### src/rtl/seq_pkg.sv
// seq_pkg: shared widths, control states and reset defaults for the sequence detector
// Provides len_w() (width needed to hold a length 0..PAT_W), state_t and DEF_* constants.
package seq_pkg;
    typedef enum logic [1:0] {FILLING, ARMED, DISABLED} state_t;
    localparam int DEF_PAT_W   = 8;
    localparam int DEF_CNT_W   = 16;
    localparam int DEF_RST_PAT = 9;
    localparam int DEF_RST_LEN = 4;
    localparam bit DEF_RST_OVL = 1'b1;
    function automatic int len_w(input int pat_w);
        return $clog2(pat_w + 1);
    endfunction
endpackage

### src/rtl/seq_det_param_if.sv
// seq_det_param_if: stream, configuration and status bundle for seq_det_param
// master drives en, in, cfg_load, cfg_pat, cfg_len, cfg_ovl; slave drives out, match_cnt, fill.
interface seq_det_param_if import seq_pkg::*; #(
    parameter int PAT_W = DEF_PAT_W,
    parameter int CNT_W = DEF_CNT_W
);
    localparam int LEN_W = len_w(PAT_W);
    logic             en;
    logic             in;
    logic             cfg_load;
    logic [PAT_W-1:0] cfg_pat;
    logic [LEN_W-1:0] cfg_len;
    logic             cfg_ovl;
    logic             out;
    logic [CNT_W-1:0] match_cnt;
    logic [LEN_W-1:0] fill;
    modport master (output en, in, cfg_load, cfg_pat, cfg_len, cfg_ovl, input out, match_cnt, fill);
    modport slave (input en, in, cfg_load, cfg_pat, cfg_len, cfg_ovl, output out, match_cnt, fill);
endinterface

### src/rtl/seq_det_hist.sv
// seq_det_hist: history shift register with a length-masked pattern comparator
// Ports: clk, reset (async active-low), clr (sync clear), shift (take bit_in),
//        bit_in, pat/len (active pattern), hit (history after this shift equals pattern).
module seq_det_hist import seq_pkg::*; #(
    parameter int PAT_W = DEF_PAT_W,
    parameter int LEN_W = len_w(PAT_W)
) (
    input  logic             clk,
    input  logic             reset,
    input  logic             clr,
    input  logic             shift,
    input  logic             bit_in,
    input  logic [PAT_W-1:0] pat,
    input  logic [LEN_W-1:0] len,
    output logic             hit
);
    logic [PAT_W-1:0] hist, nxt, mask;
    assign nxt  = {hist[PAT_W-2:0], bit_in};
    // only the newest len bits take part, so older history can never cause or block a match
    assign mask = ~({PAT_W{1'b1}} << len);
    assign hit  = ((nxt ^ pat) & mask) == '0;
    always_ff @(posedge clk or negedge reset)
        if (!reset) hist <= '0;
        else if (clr) hist <= '0;
        else if (shift) hist <= nxt;
endmodule

### src/rtl/seq_det_param.sv
// seq_det_param: programmable serial pattern detector with overlap control and match counter
// Ports: clk, reset (async active-low), bus (slave: en/in stream, cfg_* load, out/match_cnt/fill status).
module seq_det_param import seq_pkg::*; #(
    parameter int               PAT_W   = DEF_PAT_W,
    parameter int               CNT_W   = DEF_CNT_W,
    parameter logic [PAT_W-1:0] RST_PAT = PAT_W'(DEF_RST_PAT),
    parameter int               RST_LEN = DEF_RST_LEN,
    parameter bit               RST_OVL = DEF_RST_OVL
) (
    input logic            clk,
    input logic            reset,
    seq_det_param_if.slave bus
);
    localparam int LEN_W = len_w(PAT_W);
    localparam logic [LEN_W-1:0] MAX_LEN  = LEN_W'(PAT_W);
    localparam logic [LEN_W-1:0] INIT_LEN = LEN_W'(RST_LEN);
    state_t state, state_n;
    logic [PAT_W-1:0] pat, pat_n;
    logic [LEN_W-1:0] len, len_n, fill, fill_n, new_len;
    logic [CNT_W-1:0] cnt, cnt_n;
    logic ovl, ovl_n, out, out_n, hit;
    assign new_len       = bus.cfg_len > MAX_LEN ? MAX_LEN : bus.cfg_len;
    assign bus.out       = out;
    assign bus.match_cnt = cnt;
    assign bus.fill      = fill;
    seq_det_hist #(.PAT_W(PAT_W), .LEN_W(LEN_W)) u_hist (
        .clk    (clk),
        .reset  (reset),
        .clr    (bus.cfg_load),
        .shift  (bus.en & ~bus.cfg_load),
        .bit_in (bus.in),
        .pat    (pat),
        .len    (len),
        .hit    (hit)
    );
    always_ff @(posedge clk or negedge reset)
        if (!reset) begin
            state <= INIT_LEN == '0 ? DISABLED : FILLING;
            pat   <= RST_PAT;
            len   <= INIT_LEN;
            ovl   <= RST_OVL;
            fill  <= '0;
            cnt   <= '0;
            out   <= 1'b0;
        end else begin
            state <= state_n;
            pat   <= pat_n;
            len   <= len_n;
            ovl   <= ovl_n;
            fill  <= fill_n;
            cnt   <= cnt_n;
            out   <= out_n;
        end
    always_comb begin
        state_n = state;
        pat_n   = pat;
        len_n   = len;
        ovl_n   = ovl;
        fill_n  = fill;
        cnt_n   = cnt;
        out_n   = 1'b0;
        if (bus.cfg_load) begin
            pat_n   = bus.cfg_pat;
            len_n   = new_len;
            ovl_n   = bus.cfg_ovl;
            fill_n  = '0;
            cnt_n   = '0;
            state_n = new_len == '0 ? DISABLED : FILLING;
        end else if (bus.en && state != DISABLED) begin
            fill_n = state == ARMED ? fill : fill + 1'b1;
            out_n  = fill_n == len && hit;
            cnt_n  = out_n && !(&cnt) ? cnt + 1'b1 : cnt;
            // a non-overlapping match consumes its bits, so collection restarts from zero
            fill_n  = out_n && !ovl ? '0 : fill_n;
            state_n = fill_n == len ? ARMED : FILLING;
        end
    end
endmodule

### src/flat_wrapper.sv
// flat-port wrapper written by rule: the top's interface ports become plain ports
module seq_det_param_flat import seq_pkg::*;
#(
    parameter int               PAT_W   = DEF_PAT_W,
    parameter int               CNT_W   = DEF_CNT_W,
    parameter logic [PAT_W-1:0] RST_PAT = PAT_W'(DEF_RST_PAT),
    parameter int               RST_LEN = DEF_RST_LEN,
    parameter bit               RST_OVL = DEF_RST_OVL
)
  (clk, reset, bus_en, bus_in, bus_cfg_load, bus_cfg_pat, bus_cfg_len, bus_cfg_ovl, bus_out, bus_match_cnt, bus_fill);
  seq_det_param_if #(.PAT_W(PAT_W), .CNT_W(CNT_W)) bus_i ();
  input logic clk;
  input logic reset;
  input wire logic [$bits(bus_i.en)-1:0] bus_en;
  input wire logic [$bits(bus_i.in)-1:0] bus_in;
  input wire logic [$bits(bus_i.cfg_load)-1:0] bus_cfg_load;
  input wire logic [$bits(bus_i.cfg_pat)-1:0] bus_cfg_pat;
  input wire logic [$bits(bus_i.cfg_len)-1:0] bus_cfg_len;
  input wire logic [$bits(bus_i.cfg_ovl)-1:0] bus_cfg_ovl;
  output wire logic [$bits(bus_i.out)-1:0] bus_out;
  output wire logic [$bits(bus_i.match_cnt)-1:0] bus_match_cnt;
  output wire logic [$bits(bus_i.fill)-1:0] bus_fill;
  assign bus_i.en = bus_en;
  assign bus_i.in = bus_in;
  assign bus_i.cfg_load = bus_cfg_load;
  assign bus_i.cfg_pat = bus_cfg_pat;
  assign bus_i.cfg_len = bus_cfg_len;
  assign bus_i.cfg_ovl = bus_cfg_ovl;
  assign bus_out = bus_i.out;
  assign bus_match_cnt = bus_i.match_cnt;
  assign bus_fill = bus_i.fill;
  seq_det_param #(.PAT_W(PAT_W), .CNT_W(CNT_W), .RST_PAT(RST_PAT), .RST_LEN(RST_LEN), .RST_OVL(RST_OVL)) u_core (.clk(clk), .reset(reset), .bus(bus_i));
endmodule
### config.mk
export PLATFORM = asap7
export DESIGN_NAME = seq_det_param_flat
export DESIGN_NICKNAME = d
export VERILOG_FILES = /design/src/rtl/seq_pkg.sv /design/src/rtl/seq_det_param_if.sv /design/src/rtl/seq_det_hist.sv /design/src/rtl/seq_det_param.sv /design/src/flat_wrapper.sv
export SDC_FILE = /design/constraint.sdc
export NUM_CORES = 1
export LEC_CHECK = 0
export BUFFER_PORTS_ARGS = -buffer_cell BUFx2_ASAP7_75t_R
export CORE_AREA = 1 1 9.8 10
export CORNER = TC
export DETAILED_ROUTE_END_ITERATION = 8
export DIE_AREA = 0 0 10.8 11
export MAX_ROUTING_LAYER = M5
export PLACE_DENSITY = 0.76
export SYNTH_ARGS = -nofsm -noshare
export SYNTH_HDL_FRONTEND = slang
export SYNTH_HIERARCHICAL = 1
export SYNTH_MINIMUM_KEEP_SIZE = 0
export SYNTH_SLANG_ARGS = --single-unit
### constraint.sdc
# times in ps, capacitances in fF
create_clock -name clk -period 868 [get_ports clk]
set_clock_uncertainty 5 [all_clocks]
set_input_delay 173.6 -clock clk [delete_from_list [all_inputs] [get_ports clk]]
set_output_delay 173.6 -clock clk [all_outputs]
set_load 1 [all_outputs]
Word-level counts from Yosys, hierarchy flattened
Cells that the tools add are included.
{ "totals": {"reg_bits": 43, "output_inout_bits": 21, "wordCells": 50, "inputBits": 18} }
{ "op_classes": {"n_addsub": 2, "shift": 1, "reduce_logical": 13, "n_mux": 16, "n_eq_ne": 4, "n_bitwise": 5, "order_cmp": 1} }
{ "ops": {"columns": ["operator", "count"], "rows": [
  ["$mux W16", 3],
  ["$mux W4", 5],
  ["$add A16 B1 Y16 const B", 1],
  ["$reduce_and A16 Y1", 1],
  ["$mux W7", 2],
  ["$and A8 B8 Y8", 1],
  ["$eq A4 B4 Y1", 2],
  ["$logic_not A8 Y1", 1],
  ["$not A8 Y8", 1],
  ["$shl A8 B4 Y8 const A", 1],
  ["$xor A8 B8 Y8", 1],
  ["$mux W2", 3],
  ["$reduce_bool A2 Y1", 3],
  ["$add A4 B1 Y4 const B", 1],
  ["$gt A4 B4 Y1 const B", 1],
  ["$logic_and A1 B1 Y1", 4],
  ["$logic_not A4 Y1", 1],
  ["$mux W1", 3],
  ["$eq A2 B1 Y1 const B", 1],
  ["$logic_not A1 Y1", 2],
  ["$ne A2 B2 Y1 const B", 1],
  ["$reduce_and A2 Y1", 1],
  ["$and A1 B1 Y1", 1],
  ["$not A1 Y1", 1]
]} }

Depth between registers and ports, before layout
Gate-level depths: netlist of run 1.
{ "depth": {"word_depth": 11, "mapped_depth": 12, "mapped_depth_nobuf": 11} }

Hierarchy
Netlist of run 1, hierarchy kept.
{ "modules_own_cells": {"columns": ["mod", "instances", "cells_each", "area_each_um2", "seq_area_each_um2"], "rows": [
  ["seq_det_param", 1, 209, 29.758, 13.647],
  ["seq_det_hist", 1, 52, 7.465, 2.654]
]} }

Worst setup path after synthesis of run 1
No wires, ideal clock.
{ "synth_timing": {"kind": "input to register", "from": "in bus_in", "to": "reg u_core.cnt[13] (netlist: u_core/bus.match_cnt[13])", "stages": 10, "setup_slack_ps": 452.2, "arrival_ps": 390.0, "setup_ps": 20.8, "n_path_buf": 1, "required_ps": 842.2, "path_cell_list": "XOR2x2 AOI22x1 OA21x2 OA211x2 OA21x2 AND2x2 NAND2x2 INVx2 BUFx4f AO32x2"} }
{ "synth_via": {"elab_chain_len": 7} }
{ "synth_rtl": {"columns": ["element", "line_no", "text"], "rows": [
  ["from (decl)", "flat_wrapper.sv:15", "input wire logic [$bits(bus_i.in)-1:0] bus_in;"],
  ["$xor A8 B8 Y8", "seq_det_hist.sv:21", "assign hit = ((nxt ^ pat) & mask) == '0;"],
  ["$and A8 B8 Y8", "seq_det_hist.sv:21", null],
  ["$logic_not A8 Y1", "seq_det_hist.sv:21", null],
  ["via u_core.hit", "seq_det_param.sv:21", "logic ovl, ovl_n, out, out_n, hit;"],
  ["$logic_and A1 B1 Y1", "seq_det_param.sv:71", "out_n = fill_n == len && hit;"],
  ["$logic_and A1 B1 Y1", "seq_det_param.sv:72", "cnt_n = out_n && !(&cnt) ? cnt + 1'b1 : cnt;"],
  ["$reduce_bool A2 Y1 (no source line)", null, null],
  ["$reduce_and A2 Y1 (no source line)", null, null],
  ["to (signal assigned)", "seq_det_param.sv:51", "cnt <= cnt_n;"],
  ["to (decl)", "seq_det_param.sv:20", "logic [CNT_W-1:0] cnt, cnt_n;"]
]} }
The timed path passes the listed nets, and every way through them passes these cells.
A chain may end at the register's enable or synchronous reset.

Final worst setup path of run 1
{ "layout_timing": {"from": "reg u_core.len[3]", "to": "reg u_core.cnt[13] (netlist: u_core/bus.match_cnt[13])"} }
{ "layout_via": {"elab_chain_len": 8, "elab_cells_between_ends": 9, "cone_classes": "eq/ne (1); shift (1); bitwise (2); reduce/logical (5)"} }
{ "layout_rtl": {"columns": ["element", "line_no", "text"], "rows": [
  ["from (decl)", "seq_det_param.sv:19", "logic [LEN_W-1:0] len, len_n, fill, fill_n, new_len;"],
  ["from (signal assigned)", "seq_det_param.sv:48", "len <= len_n;"],
  ["$shl A8 B4 Y8", "seq_det_hist.sv:20", "assign mask = ~({PAT_W{1'b1}} << len);"],
  ["$not A8 Y8", "seq_det_hist.sv:20", null],
  ["$and A8 B8 Y8", "seq_det_hist.sv:21", null],
  ["$logic_not A8 Y1", "seq_det_hist.sv:21", null],
  ["via u_core.hit", "seq_det_param.sv:21", null],
  ["$logic_and A1 B1 Y1", "seq_det_param.sv:71", null],
  ["$logic_and A1 B1 Y1", "seq_det_param.sv:72", null],
  ["$reduce_bool A2 Y1 (no source line)", null, null],
  ["$reduce_and A2 Y1 (no source line)", null, null]
]} }
The timed path passes the listed nets, and every way through them passes these cells.

==> flow_metrics.env, run 1 <==
export IMPL_period_share_pct=46.8
export IMPL_path_buf_inv=1
export IMPL_clkLatencyLatePin_ps=53
export IMPL_m4WireLength_um=39
export IMPL_power_share_clock_pct=26.3
export IMPL_status="finished, final reports clean"
export IMPL_r2r_slack_ps=462
export IMPL_grt_max_degree=44
export IMPL_p_sw_share_pct=35.5
export IMPL_vias_per_cell=6.26
export IMPL_finalSetupViolCount=0
export IMPL_fin_cells=403
export IMPL_cts_resized=0
export IMPL_root_buffer="BUFx2"
export IMPL_start_util_pct=47.8
export IMPL_synth_seq_area_share_pct=43.8
export IMPL_p_leak_nw=30.0
export IMPL_num_vias=2523
export IMPL_drt_iter0_markers=61
export IMPL_die_x_um=10.8
export IMPL_peakVddDrop_mv=0.636
export IMPL_fillers=446
export IMPL_wl_m2_um=241
export IMPL_die_h_um=11
export IMPL_combPwrFrac_pct=28.0
export IMPL_synth_area_leaders="DFFASRHQNx1, XNOR2x2, INVx1"
export IMPL_diodes=0
export IMPL_timing_slew_headroom_pct=38.0
export IMPL_netlist_area_sq_um=37.2
export IMPL_wl_m3_um=320
export IMPL_syn_inst=261
export IMPL_worst_setup_path_end_kind="register"
export IMPL_yosys_warnings=34
export IMPL_drive_gt1_share_pct=36.5
export IMPL_pwr_density_cell_mw_per_mm2=2130
export IMPL_start_kind="register"
export IMPL_criticalPathCategory="reg -> reg"
export IMPL_switching_power_w=0.0000328
export IMPL_wirelength_um=623
export IMPL_cts_num_sinks=43
export IMPL_post_place_cells=397
export IMPL_final_net_count=356
export IMPL_cp_required_ps=898
export IMPL_clk_path_buf_depth=2
export IMPL_hold_viol=0
export IMPL_clk_pin_slew_worst_paths_ps=36
export IMPL_top_layer_used="M5"
export IMPL_rows=33
export IMPL_portBuffers=38
export IMPL_rsz0062_at_grt="no"
export IMPL_grt_pass1_wl_um=1060
export IMPL_seq_area_sq_um=16.3
export IMPL_htree_levels=2
export IMPL_ant_nets=0
export IMPL_p_seq_share_pct=45.7
export IMPL_wire_per_inst_um=1.55
export IMPL_cts_tree="done"
export IMPL_syn_avg_cell_area_sq_um=0.143
export IMPL_synth_seq_cells=43
export IMPL_core_area_sq_um=77.9
export IMPL_ff2ff_path_depth=9
export IMPL_critPathMaxFanout=14
export IMPL_track_usage_pct=8.95
export IMPL_gp_congestion=0.589
export IMPL_numCtsBuffers=5
export IMPL_path_depth=9
export IMPL_min_path_type="reg -> reg"
export IMPL_fp_dieArea_sq_um=119
export IMPL_overflow=0
export IMPL_r2r_end="u_core/bus.match_cnt[13]"
export IMPL_cts_setup_buffers=0
export IMPL_multi_input_area_sq_um=17.9
export IMPL_area_growth_pct=16.3
export IMPL_slowest_delay_ps=78
export IMPL_min_period_ps=406
export IMPL_regToRegStartpoint="u_core/len[3]"
export IMPL_fmax_mhz=2460
export IMPL_critical_path_top_delay_family="compound AO/OA/AOI/OAI gates"
export IMPL_cts_hold_buf=0
export IMPL_cpMostUsedCell="OA21x2"
export IMPL_firstDrtPassIters=4
export IMPL_ys_types=33
export IMPL_synth_top_cell_area_share_pct=43.8
export IMPL_drv_cap=0
export IMPL_cp_cell_sequence="INVx1 > NOR2x1 > OA21x2 > OA21x2 > OA211x2 > OA21x2 > AND2x2 > AOI21x1 > AO32x2"
export IMPL_drc=0
export IMPL_worst_pin_slew_ps=198
export IMPL_hpwlAfterDp_um=474
export IMPL_yosysTopAreaCell="DFFASRHQNx1"
export IMPL_final_max_slew_violation_count=0
export IMPL_ioPinCount=39
export IMPL_slowest_stage="DFFASRHQNx1"
export IMPL_p_int_w=0.0000594
export IMPL_cp_data_arrival_time_ps=436
export IMPL_endpoint="u_core/bus.match_cnt[13]"
export IMPL_tns_ps=0
export IMPL_first_global_vias=2337
export IMPL_startpoint="u_core/len[3]"
[synthesized netlist by cell type]
cell          n
AND4x1        1
XNOR2x1       1
BUFx4f        1
AND3x1        5
XOR2x2        6
INVx1        46
INVx2         2
OR2x2         7
OA211x2      13
NAND2x2       1
BUFx2         6
AOI21x1       2
AO32x1        5
AO32x2        2
NAND2x1      14
OR5x1         2
AO22x2        6
OR3x1         6
BUFx6f        2
AND2x2       15
NOR3x1        2
AOI22x1       1
XNOR2x2      17
OAI21x1       4
TIEHIx1       2
AO221x2       1
OR4x1         5
DFFASRHQNx1  43
AOI211x1      1
AO21x1       20
OA21x2        9
NOR2x1        7
OAI22x1       6
[logic make-up after synthesis]
group	Yosys count	synth area share [%]
AND/OR/NAND/NOR	65	16.2
other	2	0.235
flip-flops	43	43.8
XOR/XNOR	24	10.4
AO/OA/AOI/OAI	70	21.4
buffers and inverters	57	7.99
[layout by cell type, fill, tap and decap left out, drive strengths merged]
| cell | count |
|---|---|
| INV | 48 |
| BUF | 44 |
| DFFASRHQN | 43 |
| TIEHI | 43 |
| AO21 | 20 |
| XNOR2 | 18 |
| AND2 | 15 |
| NAND2 | 15 |
| OA211 | 13 |
| OA21 | 9 |
| NOR2 | 7 |
| OR2 | 7 |
| AO32 | 7 |
| XOR2 | 6 |
| OR3 | 6 |
| AO22 | 6 |
| OAI22 | 6 |
| OR4 | 5 |
| AND3 | 5 |
| OAI21 | 4 |
| NOR3 | 2 |
| OR5 | 2 |
| AOI21 | 2 |
| AO221 | 1 |
| AOI22 | 1 |
| AND4 | 1 |
| AOI211 | 1 |
[layer usage]
metal | vias up | global-route usage, %
M2 | 1402 | 15.4
M1 | 974 | -
M6 | 0 | -
M5 | 0 | 2.03
M3 | 118 | 14.3
M4 | 29 | 1.75
M7 | - | -
[worst reg2reg max path: stages, from the launching register on]
cell,delay [ps]
DFFASRHQNx1,78
INVx1,44
NOR2x1,29
OA21x2,30
OA21x2,24
OA211x2,35
OA21x2,19
AND2x2,28
AOI21x1,46
AO32x2,50
[per-stage QoR]
step / cell area (sq um) / setup WS (ps) / total power (W) / util [%] / hold slack, ps
after CTS: 43.3 / 460 / 0.0000927 / 55.6 / 57.5
after global placement: 42.9 / 409 / 0.0000690 / 55.0 / 58.6
after detailed placement: 42.9 / 406 / 0.0000692 / 55.0 / 59.6
after global routing: 43.3 / 446 / 0.0000957 / 55.6 / 59.7
after floorplan: 39.0 / 452 / 0.0000651 / - / 55.5
final: 43.3 / 462 / 0.0000922 / 55.6 / 57.7
[cell type report]
| cell class | count | share of cell area (%) |
|---|---|---|
| clock buffer | 6 | 1.01 |
| inverter | 48 | 4.92 |
| multi-input combinational | 159 | 41.2 |
| sequential | 43 | 37.6 |
| tap | 66 | 4.44 |
| tie | 43 | 4.34 |
| timing repair buffer | 38 | 6.40 |
[how the worst min path moves through the flow]
| stage | from | to | cells after the start |
|---|---|---|---|
| final | u_core/bus.fill[3] | u_core/bus.fill[3] | 1 |
| after CTS | u_core/bus.fill[3] | u_core/bus.fill[3] | 1 |
| after global routing | u_core/bus.fill[3] | u_core/bus.fill[3] | 1 |
| after global placement | u_core/bus.fill[3] | u_core/bus.fill[3] | 1 |
| after detailed placement | u_core/bus.fill[3] | u_core/bus.fill[3] | 1 |
| after floorplan | u_core/bus.fill[3] | u_core/bus.fill[3] | 1 |
[power by group through the flow]
stage	combinational, W	clock, W	sequential, W
floorplan	0.0000220	0	0.0000431
global placement	0.0000256	0	0.0000434
detailed placement	0.0000257	0	0.0000435
CTS	0.0000258	0.0000247	0.0000421
global route	0.0000273	0.0000262	0.0000423
finish	0.0000259	0.0000242	0.0000421
[state kept, by name (all words and copies together), names as in the netlist]
register	flops
u_core/ovl	1
u_core/bus.out	1
u_core/bus.match_cnt	16
u_core/len	4
u_core/state	2
u_core/pat	8
u_core/u_hist/hist	7
u_core/bus.fill	4
Power figures use the tool's default switching activity.
==> inputs of run 2 (changes only) <==
--- a/config.mk
+++ b/config.mk
@@ -5,13 +5,14 @@
 export SDC_FILE = /design/constraint.sdc
 export NUM_CORES = 1
 export LEC_CHECK = 0
+export ABC_AREA = 1
 export BUFFER_PORTS_ARGS = -buffer_cell BUFx2_ASAP7_75t_R
-export CORE_AREA = 1 1 9.8 10
+export CORE_AREA = 1 1 10.2 10.4
 export CORNER = TC
 export DETAILED_ROUTE_END_ITERATION = 8
-export DIE_AREA = 0 0 10.8 11
+export DIE_AREA = 0 0 11.2 11.4
 export MAX_ROUTING_LAYER = M5
-export PLACE_DENSITY = 0.76
+export PLACE_DENSITY = 0.79
 export SYNTH_ARGS = -nofsm -noshare
 export SYNTH_HDL_FRONTEND = slang
 export SYNTH_HIERARCHICAL = 1
==> constraint.sdc (replaced) <==
# times in ps, capacitances in fF
create_clock -name clk -period 350 [get_ports clk]
set_clock_uncertainty 5 [all_clocks]
set_input_delay 70 -clock clk [delete_from_list [all_inputs] [get_ports clk]]
set_output_delay 70 -clock clk [all_outputs]
set_load 1 [all_outputs]
==> flow_metrics.env, run 2 <==
export IMPL_m4WireLength_um=42
export IMPL_syn_avg_cell_area_sq_um=0.142
export IMPL_yosys_area_share_simple_pct=22.4
export IMPL_cts_hold_buf=0
export IMPL_syn_inst=290
export IMPL_synth_seq_cells=43
export IMPL_dp_slack_ps=-3.67
export IMPL_ant_nets=0
export IMPL_cp_data_arrival_time_ps=383
export IMPL_top_layer_used="M5"
export IMPL_wirelength_um=730
export IMPL_drt_iter0_markers=69
export IMPL_root_buffer="BUFx2"
export IMPL_synth_xor_area_share_pct=6.99
export IMPL_diodes=0
export IMPL_portBuffers=38
export IMPL_hold_viol=0
export IMPL_largest_register_ffs=16
export IMPL_failed_checks="negative setup slack"
export IMPL_core_area_sq_um=83.8
export IMPL_cts_tree="done"
export IMPL_fp_dieArea_sq_um=128
export IMPL_finalInstanceArea_sq_um=51.5
export IMPL_dominantRegCellSynth="DFFASRHQNx1"
export IMPL_numCtsBuffers=5
export IMPL_post_place_cells=457
export IMPL_netlist_area_sq_um=41.3
export IMPL_clk_path_buf_depth=2
export IMPL_min_path_type="in -> reg"
export IMPL_grt_pass1_wl_um=1220
export IMPL_drive_gt1_share_pct=34.0
export IMPL_htree_levels=2
export IMPL_wl_m2_um=276
export IMPL_clk_pin_slew_worst_paths_ps=42
export IMPL_cp_required_ps=380
export IMPL_final_net_count=424
export IMPL_pwr_density_cell_mw_per_mm2=4610
export IMPL_synthAdderAreaFrac_pct=0
export IMPL_synth_comb_area_leader="compound AO/OA/AOI/OAI gates"
export IMPL_peakVddDrop_mv=1.65
export IMPL_timing_slew_headroom_pct=61.8
export IMPL_die_h_um=11.4
export IMPL_yosys_warnings=34
export IMPL_cts_num_sinks=43
export IMPL_clkLatencyLatePin_ps=56
export IMPL_wire_per_inst_um=1.54
export IMPL_finalSetupViolCount=5
export IMPL_layout_setup_ws_ps=-2.58
export IMPL_worst_pin_slew_ps=122
export IMPL_ys_types=30
export IMPL_firstDrtPassIters=2
export IMPL_synth_top_cell_area_share_pct=39.5
export IMPL_first_global_vias=2740
export IMPL_ioPinCount=39
export IMPL_vias_per_cell=6.03
export IMPL_synthArstFlopShare_pct=100
export IMPL_min_period_ps=353
export IMPL_rows=34
export IMPL_start_kind="register"
export IMPL_synth_seq_area_share_pct=39.5
export IMPL_placed_cell_area_sq_um=49.8
export IMPL_track_usage_pct=9.37
export IMPL_gp_congestion=0.626
export IMPL_drc=0
export IMPL_rsz0062_at_grt="yes"
export IMPL_synth_most_common_cell="INVx1"
export IMPL_grt_max_degree=29
export IMPL_seq_area_sq_um=16.3
export IMPL_fin_cells=474
export IMPL_synth_common_cells="INVx1, DFFASRHQNx1, NOR2x1"
export IMPL_overflow=0
export IMPL_synth_area_leaders="DFFASRHQNx1, OAI21x1, NOR2x1"
export IMPL_start_util_pct=49.3
export IMPL_drv_cap=0
export IMPL_criticalPathCategory="reg -> reg"
export IMPL_fmax_mhz=2840
export IMPL_multi_input_area_sq_um=21.9
export IMPL_num_vias=2860
export IMPL_status="finished with violations"
export IMPL_final_max_slew_violation_count=0
export IMPL_hpwlAfterDp_um=581
export IMPL_area_growth_pct=24.7
export IMPL_yosysTopAreaCell="DFFASRHQNx1"
export IMPL_worst_setup_path_end_kind="register"
export IMPL_final_cell_mix="BUFx2, DFFASRHQNx1, TIEHIx1, INVx1, BUFx3"
export IMPL_wl_m3_um=392
export IMPL_synth_compound_area_share_pct=22.5
export IMPL_die_x_um=11.2
export IMPL_fillers=449
export IMPL_p_leak_nw=39.3
export IMPL_critPathMaxFanout=8
export IMPL_period_share_pct=101
-- run 2: cell count changes after synthesis, sizes merged, moves of 7 or more --
cell / previous run / this run
AO21: 20 / 10
XOR2: 6 / 13
NAND3: 0 / 8
XNOR2: 18 / 5
AOI21: 2 / 18
OA211: 13 / 0
OAI22: 6 / 14
NAND2: 15 / 26
OAI21: 4 / 25
NOR2: 7 / 38
OA21: 9 / 1
AND2: 15 / 2
-- run 2: what timing repair did --
action                                  in CTS  in global routing
pin swaps                                    4                  7
endpoints found under the setup margin      15                 15
setup buffers                                0                  9
gates cloned                                 1                  0
gates resized for setup                      5                  0
-- run 2: path summary, 6_finish.rpt --
check                                        startpoint                 endpoint  slack, ps  cells past startpoint
min in group asynchronous                         reset            u_core/pat[5]         20                      1
worst min-delay path                     bus_cfg_pat[2]            u_core/pat[2]         20                      2
max in group asynchronous                         reset           u_core/bus.out        228                      2
worst max-delay path                      u_core/len[1]  u_core/bus.match_cnt[4]         -3                     13
worst max register to register            u_core/len[1]  u_core/bus.match_cnt[4]         -3                     13
worst min register to register  u_core/bus.match_cnt[8]  u_core/bus.match_cnt[8]         51                      1
-- run 2: area by class of cell --
cell class              count  area share (%)
multi-input cells         184            42.4
repair buffers             77            12.6
inverters                  52            4.87
well taps                  68            3.85
flip-flops and latches     43            31.6
clock buffers               5           0.707
tie cells                  43            3.65
clock inverters             2           0.311
-- run 2: cells by family (layout without fill, tap and decap cells) --
logic type                Yosys count  count (layout)
AOI/OAI and AO/OA                  78              78
xor gates and xnor gates           18              18
buffers and inverters              62             136
DFF                                43              43
other                               2              43
and+or+nand+nor                    87              88
-- run 2: layer usage --
| metal | GRT usage (%) | vias to the layer above |
|---|---|---|
| M4 | 1.68 | 30 |
| M6 | - | 0 |
| M2 | 15.9 | 1591 |
| M1 | - | 1119 |
| M7 | - | - |
| M3 | 15.5 | 120 |
| M5 | 1.69 | 0 |
-- run 2: stage by stage --
step / hold WS (ps) / total power (W) / setup TNS [ps] / util, %
4_1_cts: 20.6 / 0.000237 / -12.7 / 60.6
2_1_floorplan: 38.3 / 0.000155 / -233 / -
3_5_place_dp: 53.1 / 0.000172 / -40.5 / 59.5
5_1_grt: 18.5 / 0.000245 / -160 / 61.5
6_report: 20.0 / 0.000237 / -3.56 / 61.5
3_3_place_gp: 52.5 / 0.000171 / 0 / 59.5
-- run 2: critical path, stage by stage, from the launching register on --
cell and delay, ps:
DFFASRHQNx1 72, INVx2 27, NOR2x2 20, NAND2x1 16, AOI22x1 15, NAND2x2 17, NOR2x2 13, OAI21x1 9
NOR2x1 18, NAND2x2 18, NOR2x2 13, AOI21x1 28, NOR2x2 35, OAI22x1 23
-- run 2: power breakdown --
part / internal (W) / total, W / switching (W) / leakage, nW
registers: 0.0000946 / 0.0000989 / 0.00000427 / 6.48
clock network: 0.0000174 / 0.0000672 / 0.0000498 / 0.520
logic: 0.0000272 / 0.0000712 / 0.0000440 / 32.3
==> inputs of run 3 (changes only) <==
--- a/config.mk
+++ b/config.mk
@@ -12,7 +12,7 @@
 export DETAILED_ROUTE_END_ITERATION = 8
 export DIE_AREA = 0 0 11.2 11.4
 export MAX_ROUTING_LAYER = M5
-export PLACE_DENSITY = 0.79
+export PLACE_DENSITY = 0.76
 export SYNTH_ARGS = -nofsm -noshare
 export SYNTH_HDL_FRONTEND = slang
 export SYNTH_HIERARCHICAL = 1
==> constraint.sdc (replaced) <==
# times in ps, capacitances in fF
create_clock -name clk -period 360 [get_ports clk]
set_clock_uncertainty 5 [all_clocks]
set_input_delay 72 -clock clk [delete_from_list [all_inputs] [get_ports clk]]
set_output_delay 72 -clock clk [all_outputs]
set_load 1 [all_outputs]
==> flow_metrics.env, run 3 (synthesis gave the netlist of run 2 again) <==
export IMPL_finalSetupViolCount=0
export IMPL_start_kind="register"
export IMPL_wl_m2_um=265
export IMPL_cp_data_arrival_time_ps=387
export IMPL_rows=34
export IMPL_path_buf_inv=1
export IMPL_numCtsBuffers=5
export IMPL_min_period_ps=355
export IMPL_first_global_vias=2614
export IMPL_num_vias=2733
export IMPL_top_layer_used="M5"
export IMPL_fmax_mhz=2810
export IMPL_r2r_end="u_core/bus.match_cnt[3]"
export IMPL_drv_cap=0
export IMPL_grt_pass1_wl_um=1190
export IMPL_hpwlAfterDp_um=542
export IMPL_p_leak_nw=35.8
export IMPL_clk_pin_slew_worst_paths_ps=40
export IMPL_final_common_cell="BUFx2"
export IMPL_core_area_sq_um=83.8
export IMPL_cts_hold_buf=0
export IMPL_tns_ps=0
export IMPL_final_cell_mix="BUFx2, DFFASRHQNx1, TIEHIx1, INVx1, NOR2x1"
export IMPL_clk_path_buf_depth=2
export IMPL_drt_iter0_markers=34
export IMPL_pwr_density_cell_mw_per_mm2=4810
export IMPL_portBuffers=38
export IMPL_hold_ws_ps=22.2
export IMPL_drc=0
export IMPL_slowest_delay_ps=82
export IMPL_cp_required_ps=391
export IMPL_vias_per_cell=5.93
export IMPL_diodes=0
export IMPL_worst_pin_slew_ps=144
export IMPL_area_growth_pct=21.1
export IMPL_r2r_slack_ps=5
export IMPL_rsz0062_at_grt="yes"
export IMPL_fp_dieArea_sq_um=128
export IMPL_die_h_um=11.4
export IMPL_track_usage_pct=9.20
export IMPL_htree_levels=2
export IMPL_die_x_um=11.2
export IMPL_worst_setup_path_end_kind="register"
export IMPL_clkLatencyLatePin_ps=56
export IMPL_wirelength_um=686
export IMPL_criticalPathCategory="reg -> reg"
export IMPL_hp_start="bus_cfg_pat[0]"
export IMPL_critical_path_top_delay_family="simple AND/OR/NAND/NOR gates"
export IMPL_wl_m3_um=361
export IMPL_final_net_count=410
export IMPL_firstDrtPassIters=2
export IMPL_whs_path_depth=2
export IMPL_timing_slew_headroom_pct=55.0
export IMPL_slowest_stage="DFFASRHQNx1"
export IMPL_critPathMaxFanout=14
export IMPL_status="finished, final reports clean"
export IMPL_regToRegStartpoint="u_core/bus.fill[0]"
export IMPL_cp_cell_sequence="AOI21x1 > NAND2x2 > NOR2x2 > OAI21x1 > NAND2x2 > NAND2x2 > NOR2x2 > AND3x1 > OAI21x1 > BUFx6f > OAI22x1"
export IMPL_ant_nets=0
export IMPL_peakVddDrop_mv=2.00
export IMPL_cpMostUsedCell="NAND2x2"
export IMPL_fillers=475
export IMPL_root_buffer="BUFx2"
export IMPL_start_util_pct=49.3
export IMPL_gp_congestion=0.585
export IMPL_hold_viol=0
export IMPL_ioPinCount=39
export IMPL_m4WireLength_um=37
export IMPL_cts_num_sinks=43
export IMPL_largest_register_ffs=16
export IMPL_period_share_pct=98.7
export IMPL_overflow=0
export IMPL_ff2ff_path_depth=11
export IMPL_cts_tree="done"
export IMPL_grt_max_degree=31
export IMPL_wire_per_inst_um=1.49
export IMPL_final_max_slew_violation_count=0
export IMPL_worstHoldEndpoint="u_core/pat[0]"
export IMPL_drive_gt1_share_pct=30.8
export IMPL_min_path_type="in -> reg"
[run 3: repair_timing]
action                     4_1_cts  5_1_grt
cloned                           1        0
setup endpoints to repair       15       15
resized for setup                2        0
pin swaps                        2        0
setup buffers                    0        2
[run 3: power breakdown]
group          internal, W  leakage, nW  switching, W
Sequential       0.0000920         6.48    0.00000423
Clock            0.0000299        0.819     0.0000475
Combinational    0.0000254         28.5     0.0000414
[run 3: metal layers]
| layer | vias up | track usage [%] |
|---|---|---|
| M1 | 1092 | - |
| M2 | 1510 | 16.3 |
| M3 | 102 | 14.7 |
| M4 | 29 | 1.68 |
| M5 | 0 | 1.62 |
| M6 | 0 | - |
| M7 | - | - |
[run 3: final cells by class]
type                    count  area (sq um)  share of cell area [%]
multi-input cells         184          21.6                    43.2
flip-flops and latches     43          16.3                    32.6
repair buffers             63          5.02                    10.0
inverters                  52          2.49                    4.98
well taps                  68          1.98                    3.96
tie cells                  43          1.88                    3.76
clock buffers               7         0.642                    1.28
clock inverters             1        0.0875                   0.175
[run 3: worst max-delay path by stage]
stage	start	to	depth (start not counted)
detailed placement	u_core/len[2]	u_core/bus.match_cnt[4]	13
floorplan	u_core/bus.match_cnt[0]	u_core/bus.match_cnt[12]	11
CTS	u_core/len[3]	u_core/bus.match_cnt[14]	13
global placement	u_core/len[2]	u_core/bus.match_cnt[8]	13
finish	u_core/bus.fill[0]	u_core/bus.match_cnt[3]	11
global route	u_core/len[3]	u_core/bus.match_cnt[2]	13
[run 3: per-stage QoR]
step           std cells  instance area, sq um  util [%]  setup slack (ps)  total power [W]
6_report             461                  50.0      59.7              4.57         0.000240
5_1_grt              461                  50.0      59.7             -10.5         0.000250
4_1_cts              459                  49.8      59.5             0.676         0.000241
3_5_place_dp         450                  49.0      58.4              2.88         0.000166
3_3_place_gp         450                  49.0      58.4              11.4         0.000165
2_1_floorplan        331                  43.2         -             -13.7         0.000151
